<file path="config.mk">
export PLATFORM = asap7
export DESIGN_NAME = hdmi_rd_arbiter_flat
export DESIGN_NICKNAME = d
export VERILOG_FILES = /design/src/rtl/hdmi_rd_arbiter_if.sv /design/src/rtl/hdmi_rd_arbiter.sv /design/src/flat_wrapper.sv
export SDC_FILE = /design/constraint.sdc
export NUM_CORES = 1
export LEC_CHECK = 0
export BUFFER_PORTS_ARGS = -buffer_cell BUFx2_ASAP7_75t_R
export CAP_MARGIN = 10
export CORE_MARGIN = 1
export CORE_UTILIZATION = 50
export CORNER = BC
export CTS_CLUSTER_DIAMETER = 25
export DETAILED_ROUTE_END_ITERATION = 12
export PLACE_DENSITY = 0.77
export SETUP_SLACK_MARGIN = 2.0
export SYNTH_ARGS = -nofsm -noshare
export SYNTH_HDL_FRONTEND = slang
export SYNTH_SLANG_ARGS = --single-unit
</file>
<file path="constraint.sdc">
# times in ps, capacitances in fF
create_clock -name clk_vga -period 335 [get_ports clk_vga]
set_input_delay 16.75 -clock clk_vga [delete_from_list [all_inputs] [get_ports clk_vga]]
set_output_delay 16.75 -clock clk_vga [all_outputs]
set_load 0.5 [all_outputs]
</file>
<file path="src/rtl/hdmi_rd_arbiter_if.sv">
// Bus between the two HDMI read requesters, the arbiter, and the downstream read engine.
// The master side drives requests and cmd_busy; the slave side is the arbiter.
interface hdmi_rd_arbiter_if #(
    parameter int unsigned CNT_W = 16
);
    localparam int unsigned AW = 32;

    logic [1:0]       req_kick;
    logic [AW-1:0]    req_addr0;
    logic [AW-1:0]    req_addr1;
    logic [AW-1:0]    req_num0;
    logic [AW-1:0]    req_num1;
    logic [AW-1:0]    base_addr0;
    logic [AW-1:0]    base_addr1;
    logic [1:0]       req_ack;
    logic [1:0]       req_done;
    logic             cmd_kick;
    logic [AW-1:0]    cmd_addr;
    logic [AW-1:0]    cmd_num;
    logic             cmd_busy;
    logic [CNT_W-1:0] grant_cnt0;
    logic [CNT_W-1:0] grant_cnt1;

    modport slave (
        input  req_kick, req_addr0, req_addr1, req_num0, req_num1,
               base_addr0, base_addr1, cmd_busy,
        output req_ack, req_done, cmd_kick, cmd_addr, cmd_num,
               grant_cnt0, grant_cnt1
    );

    modport master (
        output req_kick, req_addr0, req_addr1, req_num0, req_num1,
               base_addr0, base_addr1, cmd_busy,
        input  req_ack, req_done, cmd_kick, cmd_addr, cmd_num,
               grant_cnt0, grant_cnt1
    );
endinterface

</file>
<file path="src/rtl/hdmi_rd_arbiter.sv">
// Two-port read arbiter: video prefetch (port 0) has priority, the auxiliary
// reader (port 1) is guaranteed a slot after STARVE_LIMIT consecutive port-0 grants.
module hdmi_rd_arbiter #(
    parameter int unsigned STARVE_LIMIT = 4,
    parameter int unsigned CNT_W        = 16
) (
    input  logic               clk_vga,
    input  logic               rst,
    hdmi_rd_arbiter_if.slave   bus
);
    localparam int unsigned AW   = 32;
    localparam int unsigned SC_W = ($clog2(STARVE_LIMIT + 1) > 3) ? $clog2(STARVE_LIMIT + 1) : 3;

    typedef enum logic [1:0] {
        S_IDLE      = 2'd0,
        S_ISSUE     = 2'd1,
        S_WAIT_DONE = 2'd2
    } state_t;

    state_t            state_q, state_d;
    logic              grant_q, grant_d;
    logic              cmd_kick_q, cmd_kick_d;
    logic [AW-1:0]     cmd_addr_q, cmd_addr_d;
    logic [AW-1:0]     cmd_num_q, cmd_num_d;
    logic [1:0]        req_ack_q, req_ack_d;
    logic [1:0]        req_done_q, req_done_d;
    logic [SC_W-1:0]   starve_q, starve_d;
    logic [CNT_W-1:0]  gcnt0_q, gcnt0_d;
    logic [CNT_W-1:0]  gcnt1_q, gcnt1_d;

    logic              win_c;
    logic [AW-1:0]     win_addr_c;
    logic [AW-1:0]     win_num_c;
    logic [1:0]        win_oh_c;

    // Winner selection and its command payload; address wraps mod 2^32
    always_comb begin
        win_c      = bus.req_kick[1] && (!bus.req_kick[0] || (starve_q >= SC_W'(STARVE_LIMIT)));
        win_addr_c = win_c ? (bus.base_addr1 + bus.req_addr1) : (bus.base_addr0 + bus.req_addr0);
        win_num_c  = win_c ? bus.req_num1 : bus.req_num0;
        win_oh_c   = win_c ? 2'b10 : 2'b01;
    end

    // Next-state and next-output logic
    always_comb begin
        state_d    = state_q;
        grant_d    = grant_q;
        cmd_kick_d = cmd_kick_q;
        cmd_addr_d = cmd_addr_q;
        cmd_num_d  = cmd_num_q;
        req_ack_d  = 2'b00;
        req_done_d = 2'b00;
        starve_d   = starve_q;
        gcnt0_d    = gcnt0_q;
        gcnt1_d    = gcnt1_q;

        case (state_q)
            S_IDLE: begin
                cmd_kick_d = 1'b0;
                if (!bus.cmd_busy && (bus.req_kick != 2'b00)) begin
                    grant_d    = win_c;
                    cmd_addr_d = win_addr_c;
                    cmd_num_d  = win_num_c;
                    if (win_c) begin
                        starve_d = '0;
                        if (gcnt1_q != '1) gcnt1_d = gcnt1_q + CNT_W'(1);
                    end else begin
                        if (!bus.req_kick[1])      starve_d = '0;
                        else if (starve_q != '1)   starve_d = starve_q + SC_W'(1);
                        if (gcnt0_q != '1) gcnt0_d = gcnt0_q + CNT_W'(1);
                    end
                    // Zero-length requests complete at the grant without touching the bus
                    if (win_num_c == '0) begin
                        req_ack_d  = win_oh_c;
                        req_done_d = win_oh_c;
                    end else begin
                        cmd_kick_d = 1'b1;
                        state_d    = S_ISSUE;
                    end
                end
            end
            S_ISSUE: begin
                cmd_kick_d = 1'b1;
                if (bus.cmd_busy) begin
                    cmd_kick_d = 1'b0;
                    req_ack_d  = grant_q ? 2'b10 : 2'b01;
                    state_d    = S_WAIT_DONE;
                end
            end
            S_WAIT_DONE: begin
                cmd_kick_d = 1'b0;
                if (!bus.cmd_busy) begin
                    req_done_d = grant_q ? 2'b10 : 2'b01;
                    state_d    = S_IDLE;
                end
            end
            default: begin
                cmd_kick_d = 1'b0;
                state_d    = S_IDLE;
            end
        endcase
    end

    always_ff @(posedge clk_vga) begin
        if (rst) begin
            state_q    <= S_IDLE;
            grant_q    <= 1'b0;
            cmd_kick_q <= 1'b0;
            cmd_addr_q <= '0;
            cmd_num_q  <= '0;
            req_ack_q  <= 2'b00;
            req_done_q <= 2'b00;
            starve_q   <= '0;
            gcnt0_q    <= '0;
            gcnt1_q    <= '0;
        end else begin
            state_q    <= state_d;
            grant_q    <= grant_d;
            cmd_kick_q <= cmd_kick_d;
            cmd_addr_q <= cmd_addr_d;
            cmd_num_q  <= cmd_num_d;
            req_ack_q  <= req_ack_d;
            req_done_q <= req_done_d;
            starve_q   <= starve_d;
            gcnt0_q    <= gcnt0_d;
            gcnt1_q    <= gcnt1_d;
        end
    end

    assign bus.cmd_kick   = cmd_kick_q;
    assign bus.cmd_addr   = cmd_addr_q;
    assign bus.cmd_num    = cmd_num_q;
    assign bus.req_ack    = req_ack_q;
    assign bus.req_done   = req_done_q;
    assign bus.grant_cnt0 = gcnt0_q;
    assign bus.grant_cnt1 = gcnt1_q;
endmodule

</file>
<file path="src/flat_wrapper.sv">
// flat-port wrapper written by rule: the top's interface ports become plain ports
module hdmi_rd_arbiter_flat 
#(
    parameter int unsigned STARVE_LIMIT = 4,
    parameter int unsigned CNT_W        = 16
)
  (clk_vga, rst, bus_req_kick, bus_req_addr0, bus_req_addr1, bus_req_num0, bus_req_num1, bus_base_addr0, bus_base_addr1, bus_cmd_busy, bus_req_ack, bus_req_done, bus_cmd_kick, bus_cmd_addr, bus_cmd_num, bus_grant_cnt0, bus_grant_cnt1);
  hdmi_rd_arbiter_if #(.CNT_W(CNT_W)) bus_i ();
  input  logic clk_vga;
  input  logic rst;
  input wire logic [$bits(bus_i.req_kick)-1:0] bus_req_kick;
  input wire logic [$bits(bus_i.req_addr0)-1:0] bus_req_addr0;
  input wire logic [$bits(bus_i.req_addr1)-1:0] bus_req_addr1;
  input wire logic [$bits(bus_i.req_num0)-1:0] bus_req_num0;
  input wire logic [$bits(bus_i.req_num1)-1:0] bus_req_num1;
  input wire logic [$bits(bus_i.base_addr0)-1:0] bus_base_addr0;
  input wire logic [$bits(bus_i.base_addr1)-1:0] bus_base_addr1;
  input wire logic [$bits(bus_i.cmd_busy)-1:0] bus_cmd_busy;
  output wire logic [$bits(bus_i.req_ack)-1:0] bus_req_ack;
  output wire logic [$bits(bus_i.req_done)-1:0] bus_req_done;
  output wire logic [$bits(bus_i.cmd_kick)-1:0] bus_cmd_kick;
  output wire logic [$bits(bus_i.cmd_addr)-1:0] bus_cmd_addr;
  output wire logic [$bits(bus_i.cmd_num)-1:0] bus_cmd_num;
  output wire logic [$bits(bus_i.grant_cnt0)-1:0] bus_grant_cnt0;
  output wire logic [$bits(bus_i.grant_cnt1)-1:0] bus_grant_cnt1;
  assign bus_i.req_kick = bus_req_kick;
  assign bus_i.req_addr0 = bus_req_addr0;
  assign bus_i.req_addr1 = bus_req_addr1;
  assign bus_i.req_num0 = bus_req_num0;
  assign bus_i.req_num1 = bus_req_num1;
  assign bus_i.base_addr0 = bus_base_addr0;
  assign bus_i.base_addr1 = bus_base_addr1;
  assign bus_i.cmd_busy = bus_cmd_busy;
  assign bus_req_ack = bus_i.req_ack;
  assign bus_req_done = bus_i.req_done;
  assign bus_cmd_kick = bus_i.cmd_kick;
  assign bus_cmd_addr = bus_i.cmd_addr;
  assign bus_cmd_num = bus_i.cmd_num;
  assign bus_grant_cnt0 = bus_i.grant_cnt0;
  assign bus_grant_cnt1 = bus_i.grant_cnt1;
  hdmi_rd_arbiter #(.STARVE_LIMIT(STARVE_LIMIT), .CNT_W(CNT_W)) u_core (.clk_vga(clk_vga), .rst(rst), .bus(bus_i));
endmodule
</file>
# ---- Word-level counts from Yosys, hierarchy flattened
# Index checks and enable logic that the tools add are counted.
dict set report totals {
  regBits 107
  input_bits 197
  elab_cells 62
}
dict set report op_classes {
  add_sub_neg 5
  order_cmp 1
  eq_ne 10
  n_mux 22
  n_bitwise 1
  reduce_logical 13
}
# cell count
set ops {}
lappend ops {{adder 32 bit} 2}
lappend ops {{2-to-1 mux 32 bit} 2}
lappend ops {{adder 16 x 1 -> 16 bit, second input constant} 2}
lappend ops {{logical NOT 32 bit} 1}
lappend ops {{!= test 16 bit, second input constant} 2}
lappend ops {{2-to-1 mux 2 bit} 10}
lappend ops {{AND reduction 4 bit} 3}
lappend ops {{2-to-1 mux 3 bit} 3}
lappend ops {{case mux 2 bit (2 select lines)} 2}
lappend ops {{!= test 2 bit, second input constant} 3}
lappend ops {{case mux 2 bit (3 select lines)} 1}
lappend ops {{adder 3 x 1 -> 3 bit, second input constant} 1}
lappend ops {{>= comparator 3 bit, second input constant} 1}
lappend ops {{2-to-1 mux 1 bit} 3}
lappend ops {{!= test 3 x 1 -> 1 bit, second input constant} 1}
lappend ops {{!= test 3 bit, second input constant} 1}
lappend ops {{AND reduction 3 bit} 1}
lappend ops {{== test 2 x 1 -> 1 bit, second input constant} 1}
lappend ops {{== test 2 bit, second input constant} 1}
lappend ops {{logical AND 1 bit} 2}
lappend ops {{logical NOT 1 bit} 2}
lappend ops {{logical NOT 2 bit} 1}
lappend ops {{!= test 2 x 1 -> 1 bit, second input constant} 1}
lappend ops {{case mux 1 bit (2 select lines)} 1}
lappend ops {{4 further kinds} 4}

# ---- Depth between registers and ports, before layout
# Gate-level depths: netlist of the first run.
dict set report logic_depth {
  depth_word 8
  mapped_depth 11
  ltp_nobuf 11
}

# ---- Worst setup path after synthesis of the first run
# OpenSTA, ideal clock, no wires.
dict set report synth_path {
  path_kind {reg-to-reg}
  startpoint {reg u_core.gcnt0_q[1] (netlist: u_core.bus.grant_cnt0[1])}
  endpoint {reg u_core.gcnt0_q[8] (netlist: u_core.bus.grant_cnt0[8])}
  setup_ps 15.0
  arrival_ps 245.6
  required_ps 320.0
  path_slack_ps 74.3
  stages_incl_launch_ff 9
  cell_sequence {DFFHQNx1 OR3x2 OR5x1 OR5x1 NAND2x2 OR4x2 OR2x2 XNOR2x2 AND2x2}
}
dict set report synth_between {
  elab_chain_cells 2
  elab_cells_between_ends 3
}
# item line
set synth_rtl {}
lappend synth_rtl {{start, declared} hdmi_rd_arbiter.sv:28} ;# logic [CNT_W-1:0] gcnt0_q, gcnt0_d;
lappend synth_rtl {{start signal, assigned} hdmi_rd_arbiter.sv:125} ;# gcnt0_q <= gcnt0_d;
lappend synth_rtl {{parallel branches: the longest is 2 deep, another holds adder 16 x 1 -> 16 bit} -}
# Parallel ways; which one is timed is not known.
# A chain may end at the register's enable or synchronous reset.

# ---- Final worst setup path of the first run
dict set report layout_path {
  startpoint {reg u_core.state_q[1]}
  endpoint {reg u_core.gcnt1_q[8] (netlist: u_core.bus.grant_cnt1[8])}
}
dict set report layout_between {
  elab_chain_cells 2
}
# item line
set layout_rtl {}
lappend layout_rtl {{start, declared} hdmi_rd_arbiter.sv:20} ;# state_t state_q, state_d;
lappend layout_rtl {{start signal, assigned} hdmi_rd_arbiter.sv:117} ;# state_q <= state_d;
lappend layout_rtl {{logical NOT 2 bit} hdmi_rd_arbiter.sv:57} ;# case (state_q)
lappend layout_rtl {{AND reduction 4 bit (no source line)} -}
lappend layout_rtl {{end signal, assigned} hdmi_rd_arbiter.sv:126} ;# gcnt1_q <= gcnt1_d;
lappend layout_rtl {{end, declared} hdmi_rd_arbiter.sv:29} ;# logic [CNT_W-1:0] gcnt1_q, gcnt1_d;
# Every way passes these cells.

==> impl_metrics.toml, run 1 <==
[setup_path]
critPathMaxFanout = 71
endpoint_kind = "register"
critical_path_required_ps = 378
arrival_ps = 327
reg2reg_from = "u_core.state_q[1]"
rr_worst_depth = 6
r2r_end = "u_core.bus.grant_cnt1[8]"
critPathKind = "reg -> reg"
start_kind = "register"
startpoint = "u_core.state_q[1]"
rrSetupSlack_ps = 52
worstSetupEndpoint = "u_core.bus.grant_cnt1[8]"

[run]
cap_viol_max_count = 0

[final_layout]
drive_above_1_share = 0.583
fin_area_um2 = 172
nNetsFinal = 1725
mostFrequentLayoutCell = "BUFx2"
layout_common_cells = "BUFx2, AND2x2, AO21x1"
n_antenna_cell = 0
syn2layout_area_growth_pct = 18.9

[grt]
overflow = 0
grt_usage = 0.120
grt_pass1_vias = 11100
grt_pass1_wl_um = 5620
grt_max_degree = 72

[power_and_ir_drop]
power_frac_clock = 0.212
power_density_nw_per_um2 = 9370
vdd_ir_drop_max_mv = 3.51
combPwrFrac = 0.451
seq_power_share = 0.337
p_sw_frac = 0.317
p_int_mw = 1.10
cellLeakagePower_nw = 120
total_power_mw = 1.62
p_sw_mw = 0.511

[die]
pin_count = 298
die_h_um = 19.0
start_util = 0.511
core_um2 = 284
num_rows = 62
die_area_um2 = 362
die_x_um = 19.0

[sta]
period_minus_slack_ps = 283
finalClockSkew_ps = 3.71
fin_hold_ws_ps = 2.81
post-route-period-util = 0.846
final-setup-viol-count = 0
worst-slew-pin-transition_ps = 169
max_freq_mhz = 3530
finalSetupTns_ps = 0
relSlewSlack = 0.472
hold_violations = 0
rsz0062_at_grt = "false"
drv_slew = 0

[clocking]
cts-buffers-inserted = 9
cts_max_level = 3
cts_resized = 0
ctsHoldBuffers = 29
clockRootBuffer = "BUFx4"
clkTransAtPathRegs_ps = 23
cts_tree = "done"
worstSkewPairLatency_ps = 52
post-cts-setup-buffers = 0
cts_sinks = 107
cts_buffer_depth = 2

[routing]
viasPerCell = 7.53
drt_iter0_drc = 375
postRouteWirelength_um = 3690
drt_first_pass_iters = 4
wire_per_inst_um = 2.23
drc = 0
ant_nets = 0
vias = 12500

[synthesis]
ys_seq_area_frac = 0.215
synthCells = 1226
ys_warn_count = 1
synth_area_um2 = 145
synthArstFlopShare = 0
syn_area_per_cell_um2 = 0.118
synth_fp_nets = 1425
synth-main-ff-cell = "DFFHQNx1"
synth_seq_cells = 107
synth_cell_type_count = 48

[placed_design]
dp.final_hpwl_um = 3040
routabilityCongestion = 0.624
port_buffers = 297
placed_cell_area_um2 = 167

[worst_hold_path]
holdCritPathClass = "in -> reg"

[status]
status = "completed"
## state kept, by name, indices dropped and copies added, names as in the netlist
register / cells
u_core.starve_q: 3
u_core.bus.cmd_kick: 1
u_core.bus.grant_cnt1: 16
u_core.bus.grant_cnt0: 16
u_core.state_q: 2
u_core.grant_q: 1
u_core.bus.cmd_num: 32
u_core.bus.req_done: 2
u_core.bus.req_ack: 2
u_core.bus.cmd_addr: 32
## critical path, stage by stage, from the launching register on
cell and delay (ps):
DFFHQNx1 58, AND4x2 34, BUFx3 48, AND2x2 41, OA211x2 25, XNOR2x2 21, AND2x2 14
## Yosys cell counts (14+ instances only)
| cell type | instances | area [um2] |
|---|---|---|
| NOR2x1 | 20 | 1.75 |
| XOR2x2 | 73 | 11.7 |
| AO21x1 | 126 | 11.0 |
| AOI21x1 | 14 | 1.63 |
| OR3x1 | 27 | 2.36 |
| OAI21x1 | 14 | 1.63 |
| XNOR2x2 | 49 | 7.86 |
| MAJx2 | 67 | 8.79 |
| OA21x2 | 41 | 4.18 |
| BUFx2 | 42 | 3.06 |
| OR2x2 | 68 | 5.95 |
| AND3x1 | 66 | 5.77 |
| AND2x2 | 152 | 13.3 |
| OA211x2 | 63 | 7.35 |
| INVx1 | 124 | 5.42 |
| OR4x1 | 16 | 1.63 |
| AO221x1 | 23 | 3.35 |
| DFFHQNx1 | 107 | 31.2 |
| NAND2x1 | 42 | 3.67 |
## cell type report
type / instances / area (um2)
Clock inverter: 3 / 0.773
Fill cell: 1545 / 111
Multi-Input combinational cell: 945 / 104
Clock buffer: 13 / 2.03
Sequential cell: 107 / 31.2
Inverter: 124 / 5.44
Timing Repair Buffer: 339 / 24.9
Tap cell: 124 / 3.62
## worst min-delay path by stage
stage | from | endpoint | slack [ps] | depth (start not counted)
global route | bus_req_num0[5] | u_core.bus.cmd_num[5] | 0.3 | 3
finish | bus_req_num0[5] | u_core.bus.cmd_num[5] | 3 | 3
detailed placement | bus_cmd_busy | u_core.state_q[1] | 35 | 2
CTS | bus_req_num0[3] | u_core.bus.cmd_num[3] | 0.02 | 3
floorplan | bus_cmd_busy | u_core.state_q[1] | 17 | 1
global placement | bus_cmd_busy | u_core.state_q[1] | 35 | 2
## power by group through the flow
stage          logic [mW]  registers, mW  clock network [mW]
6_report            0.728          0.544               0.343
2_1_floorplan       0.546          0.561                   0
3_3_place_gp        0.714          0.563                   0
4_1_cts             0.725          0.544               0.345
5_1_grt             0.755          0.546               0.358
3_5_place_dp        0.716          0.563                   0
## cell families after synthesis
family | after synthesis | share of synthesized area
AND/OR/NAND/NOR | 423 | 0.263
AO/OA/AOI/OAI | 326 | 0.253
XOR/XNOR | 127 | 0.141
flip-flops | 107 | 0.215
adder cells (fa/ha/maj) | 69 | 0.0635
buffers and inverters | 174 | 0.0642
## stage by stage
| step | worst slack (ps) | instances | utilization |
|---|---|---|---|
| after floorplan | 74.3 | 1226 | - |
| after global placement | 67.5 | 1607 | 0.589 |
| after detailed placement | 63.2 | 1607 | 0.589 |
| after CTS | 66.1 | 1652 | 0.607 |
| after global routing | 50.1 | 1655 | 0.607 |
| final | 51.6 | 1655 | 0.607 |
## routing by layer
metal	GRT usage	vias to the layer above	wire (um)
M1	-	4855	-
M2	0.286	6580	1420
M3	0.229	877	1670
M4	0.0393	142	455
M5	0.0302	0	137
M6	0	0	0
M7	0	-	0
Power figures use the tool's default switching activity.
==> run 2: changes to the inputs <==
PLACE_DENSITY = 0.8   (was 0.77)
clock period = 230 ps   (was 335 ps; I/O delays follow)
==> run 2 against run 1 <==
Compared with the run above:
- worst setup slack got worse by 60 ps
- the run now ends with negative setup slack unresolved
- critical path type unchanged
- sequential share of layout area decreased by 1.5 points
- cell count increased by 9.8%
==> impl_metrics.toml, run 2 (synthesis results as in run 1) <==
[status]
status = "finished, violations left"
violations = "negative setup slack"

[clocking]
cts-buffers-inserted = 9
clockRootBuffer = "BUFx4"
cts_buffer_depth = 2
cts_tree = "done"
cts_max_level = 3
cts_sinks = 107
worstSkewPairLatency_ps = 53
clkTransAtPathRegs_ps = 26

[worst_hold_path]
holdCritPathClass = "in -> reg"
holdCritStartpoint = "bus_req_addr1[27]"

[grt]
grt_pass1_vias = 12300
grt_usage = 0.127
grt_pass1_wl_um = 6020
overflow = 0
grt_max_degree = 72

[placed_design]
port_buffers = 297
pre_cts_ws_ps = -27.8
dp.final_hpwl_um = 3200
routabilityCongestion = 0.626
dpl.cell_count = 1743
placed_cell_area_um2 = 180

[power_and_ir_drop]
cellLeakagePower_nw = 136
power_density_nw_per_um2 = 12900
total_power_mw = 2.42
vdd_ir_drop_max_mv = 6.79

[final_layout]
nNetsFinal = 1888
mostFrequentLayoutCell = "BUFx2"
drive_above_1_share = 0.625
syn2layout_area_growth_pct = 29.4
n_antenna_cell = 0
fin_util = 0.661
fin_area_um2 = 188
layout_common_cells = "BUFx2, BUFx3, AND2x2"
final_cells = 1818

[setup_path]
startpoint = "u_core.state_q[1]"
endpoint_kind = "register"
cp_cell_sequence = "INVx2 -> OR5x1 -> AO21x1 -> OR2x2 -> OR3x1 -> OR3x1 -> OR2x2 -> NAND2x1 -> AND3x1"
arrival_ps = 282
critPathSlowestCell = "DFFHQNx1"
critPathMaxFanout = 3
reg2reg_from = "u_core.state_q[1]"
critical_path_required_ps = 273
cp_slowest_stage_delay_ps = 48
critPathKind = "reg -> reg"
cpLargestDelayFamily = "simple AND/OR/NAND/NOR gates"
crit_buf_inv = 1
start_kind = "register"

[die]
num_rows = 62
pin_count = 298
die_area_um2 = 362
core_um2 = 284
die_x_um = 19.0
start_util = 0.511
die_h_um = 19.0

[routing]
drt_iter0_drc = 357
ant_nets = 0
wl_m2_um = 1410
wire_per_inst_um = 2.16
drc = 0
postRouteWirelength_um = 3930
vias = 13300
wl_m4_um = 503
drt_first_pass_iters = 4
viasPerCell = 7.31
m3WireLength_um = 1850

[sta]
drv_slew = 0
rsz0062_at_grt = "true"
finalClockSkew_ps = 5.29
setup_slack_ps = -8.61
worst-slew-pin-transition_ps = 84.4
hold_violations = 0
final-setup-viol-count = 5
post-route-period-util = 1.04
finalSetupTns_ps = -28.2
period_minus_slack_ps = 239
relSlewSlack = 0.736
fin_hold_ws_ps = 2.14
max_freq_mhz = 4190

[run]
cap_viol_max_count = 0
-- run 2: report_power, final --
part           total [mW]  leakage, nW  internal [mW]  switching, mW
Clock               0.466         1.76          0.182          0.284
Sequential          0.792         17.4          0.768         0.0236
Combinational        1.16          117          0.669          0.489
Total                2.42          136           1.62          0.797
-- run 2: final timing paths --
check,cells after the start,slack [ps],to
hold / removal,4,2,u_core.bus.cmd_addr[27]
setup reg to reg,9,-9,u_core.bus.grant_cnt1[6]
hold reg to reg,1,37,u_core.bus.cmd_addr[23]
setup / recovery,9,-9,u_core.bus.grant_cnt1[6]
-- run 2: timing repair --
item	4_1_cts	5_1_grt
endpoints found under the hold margin	46	2
setup buffers	9	5
hold buffers	40	2
resized for setup	5	5
setup endpoints to repair	15	23
pin swaps	25	15
gates cloned	2	1
-- run 2: worst reg2reg max path: stages (launching register included) --
cell,delay (ps)
DFFHQNx1,48
INVx2,8
OR5x1,39
AO21x1,22
OR2x2,19
OR3x1,22
OR3x1,26
OR2x2,20
NAND2x1,8
AND3x1,18
-- run 2: routing by layer --
metal,vias up,track usage,share of wire
M1,5181,-,-
M2,6937,0.286,0.36
M3,997,0.254,0.47
M4,171,0.0409,0.13
M5,0,0.0360,0.043
M6,0,0,0
M7,-,0,0
-- run 2: area by class of cell --
| cell class | count | area (um2) |
|---|---|---|
| Multi-Input combinational cell | 945 | 105 |
| Fill cell | 1505 | 96.2 |
| Timing Repair Buffer | 502 | 39.6 |
| Sequential cell | 107 | 31.2 |
| Inverter | 124 | 5.45 |
| Tap cell | 124 | 3.62 |
| Clock inverter | 6 | 1.53 |
| Clock buffer | 10 | 1.36 |
==> run 3: changes to the inputs <==
--- a/config.mk
+++ b/config.mk
@@ -8,5 +8,5 @@
 export BUFFER_PORTS_ARGS = -buffer_cell BUFx2_ASAP7_75t_R
 export CAP_MARGIN = 10
-export CORE_MARGIN = 1
+export CORE_MARGIN = 3
 export CORE_UTILIZATION = 50
 export CORNER = BC
==> constraint.sdc (replaced) <==
# times in ps, capacitances in fF
create_clock -name clk_vga -period 230 [get_ports clk_vga]
set_input_delay 23 -clock clk_vga [delete_from_list [all_inputs] [get_ports clk_vga]]
set_output_delay 23 -clock clk_vga [all_outputs]
set_load 0.5 [all_outputs]
==> run 3 against run 2 <==
Compared with the run above:
- the run still ends with negative setup slack unresolved
- sequential share of layout area down 0.13 points
- flip-flop and latch count unchanged
- critical path depth decreased by 1
- critical endpoint is now u_core.bus.cmd_addr[1]
==> impl_metrics.toml, run 3 (synthesis results as in run 1) <==
[final_layout]
mostFrequentLayoutCell = "BUFx2"
drive_above_1_share = 0.628
layout_common_cells = "BUFx2, BUFx3, AND2x2"
fillCellCount = 1580
n_antenna_cell = 0
syn2layout_area_growth_pct = 30.5
nNetsFinal = 1897

[routing]
drc = 0
drt_first_pass_iters = 6
wire_per_inst_um = 2.53
ant_nets = 0
vias = 13400
postRouteWirelength_um = 4620
drt_iter0_drc = 290
viasPerCell = 7.33

[clocking]
cts_sinks = 107
cts-buffers-inserted = 9
clkTransAtPathRegs_ps = 27
cts_buffer_depth = 2
clockRootBuffer = "BUFx4"
cts_tree = "done"
cts_max_level = 3
worstSkewPairLatency_ps = 52

[worst_hold_path]
holdCritPathClass = "in -> reg"
holdCritStartpoint = "bus_req_num0[22]"

[sta]
drv_slew = 0
finalClockSkew_ps = 4.21
post-route-period-util = 1.03
worst-slew-pin-transition_ps = 79.7
hold_violations = 0
final-setup-viol-count = 3
max_freq_mhz = 4210
setup_slack_ps = -7.55
relSlewSlack = 0.751
period_minus_slack_ps = 238
rsz0062_at_grt = "true"

[status]
status = "finished, violations left"
violations = "negative setup slack"

[power_and_ir_drop]
power_density_nw_per_um2 = 13500
cellLeakagePower_nw = 138
vdd_ir_drop_max_mv = 5.19
total_power_mw = 2.55

[die]
start_util = 0.511
num_rows = 62
die_area_um2 = 530
pin_count = 298
core_um2 = 284
die_h_um = 23.0
die_x_um = 23.0

[placed_design]
routabilityCongestion = 0.614
pre_cts_ws_ps = -36.2
port_buffers = 297
dp.final_hpwl_um = 3970

[setup_path]
cp_slowest_stage_delay_ps = 49
path_common_cell = "OA21x2"
cp_cell_sequence = "BUFx3 -> AND4x2 -> BUFx4 -> BUFx6f -> OA21x2 -> AO21x1 -> OA21x2 -> NOR2x1"
startpoint = "u_core.state_q[0]"
arrival_ps = 287
critPathSlowestCell = "DFFHQNx2"
critPathMaxFanout = 37
critical_path_required_ps = 280
critPathKind = "reg -> reg"
reg2reg_from = "u_core.state_q[0]"
endpoint_kind = "register"
start_kind = "register"

[grt]
overflow = 0
grt_usage = 0.100
grt_max_degree = 39
grt_pass1_wl_um = 6720
grt_pass1_vias = 12200

[run]
cap_viol_max_count = 0
## run 3: cell types whose count changed in the layout (fill, tap and decap cells not counted), moves of 2 or more
cell | previous run | this run
BUFx3 | 151 | 203
CKINVDCx5p33 | 2 | 0
BUFx10 | 2 | 0
BUFx2 | 341 | 300
CKINVDCx8 | 0 | 2
BUFx24 | 1 | 3
## run 3: repair_timing
item / in CTS / in global routing
setup endpoints to repair: 46 / 23
resized for setup: 7 / 7
endpoints found under the hold margin: 6 / 0
cloned: 1 / 0
setup buffers: 10 / 5
pin swaps: 13 / 14
hold buffers: 2 / 0
## run 3: path summary, 6_finish.rpt
| check | endpoint | slack (ps) | cells after the start |
|---|---|---|---|
| worst max-delay path | u_core.bus.cmd_addr[1] | -8 | 8 |
| worst max register to register | u_core.bus.cmd_addr[1] | -8 | 8 |
| worst min-delay path | u_core.bus.cmd_num[22] | 4 | 3 |
| worst min register to register | u_core.bus.cmd_addr[23] | 37 | 1 |
## run 3: critical path, delay by kind of cell (launching register included)
kind	cells	cell delay [ps]
compound gates	3	49
flops	1	49
buf+inv	3	85
simple gates	2	33
## run 3: area by class of cell
type                    count  area [um2]  area share
clock buffers              12        2.23      0.0118
inverters                 124        5.47      0.0289
flip-flops and latches    107        31.2       0.165
well taps                 124        3.62      0.0191
clock inverters             4       0.889     0.00470
repair buffers            511        40.9       0.216
multi-input cells         945         105       0.554
## run 3: per-stage QoR
| stage | instance area, um2 | util | hold slack [ps] | instances | setup TNS [ps] |
|---|---|---|---|---|---|
| floorplan | 146 | - | 23.0 | 1226 | -164 |
| global placement | 184 | 0.648 | 35.2 | 1793 | -628 |
| detailed placement | 184 | 0.648 | 35.7 | 1793 | -651 |
| CTS | 188 | 0.664 | 1.41 | 1822 | -19.7 |
| global route | 189 | 0.666 | 0.227 | 1827 | -51.8 |
| finish | 189 | 0.666 | 4.07 | 1827 | -15.9 |
## run 3: where the power goes
group          switching (mW)  total [mW]  internal [mW]
logic                   0.499        1.18          0.683
registers              0.0242       0.793          0.769
clock network           0.281       0.571          0.290
total                   0.805        2.55           1.74
## run 3: layer usage
| layer | wire length [um] | track usage |
|---|---|---|
| M5 | 296 | 0.0409 |
| M4 | 708 | 0.0508 |
| M3 | 2050 | 0.191 |
| M2 | 1570 | 0.206 |
| M7 | 0 | 0 |
| M6 | 0 | 0 |
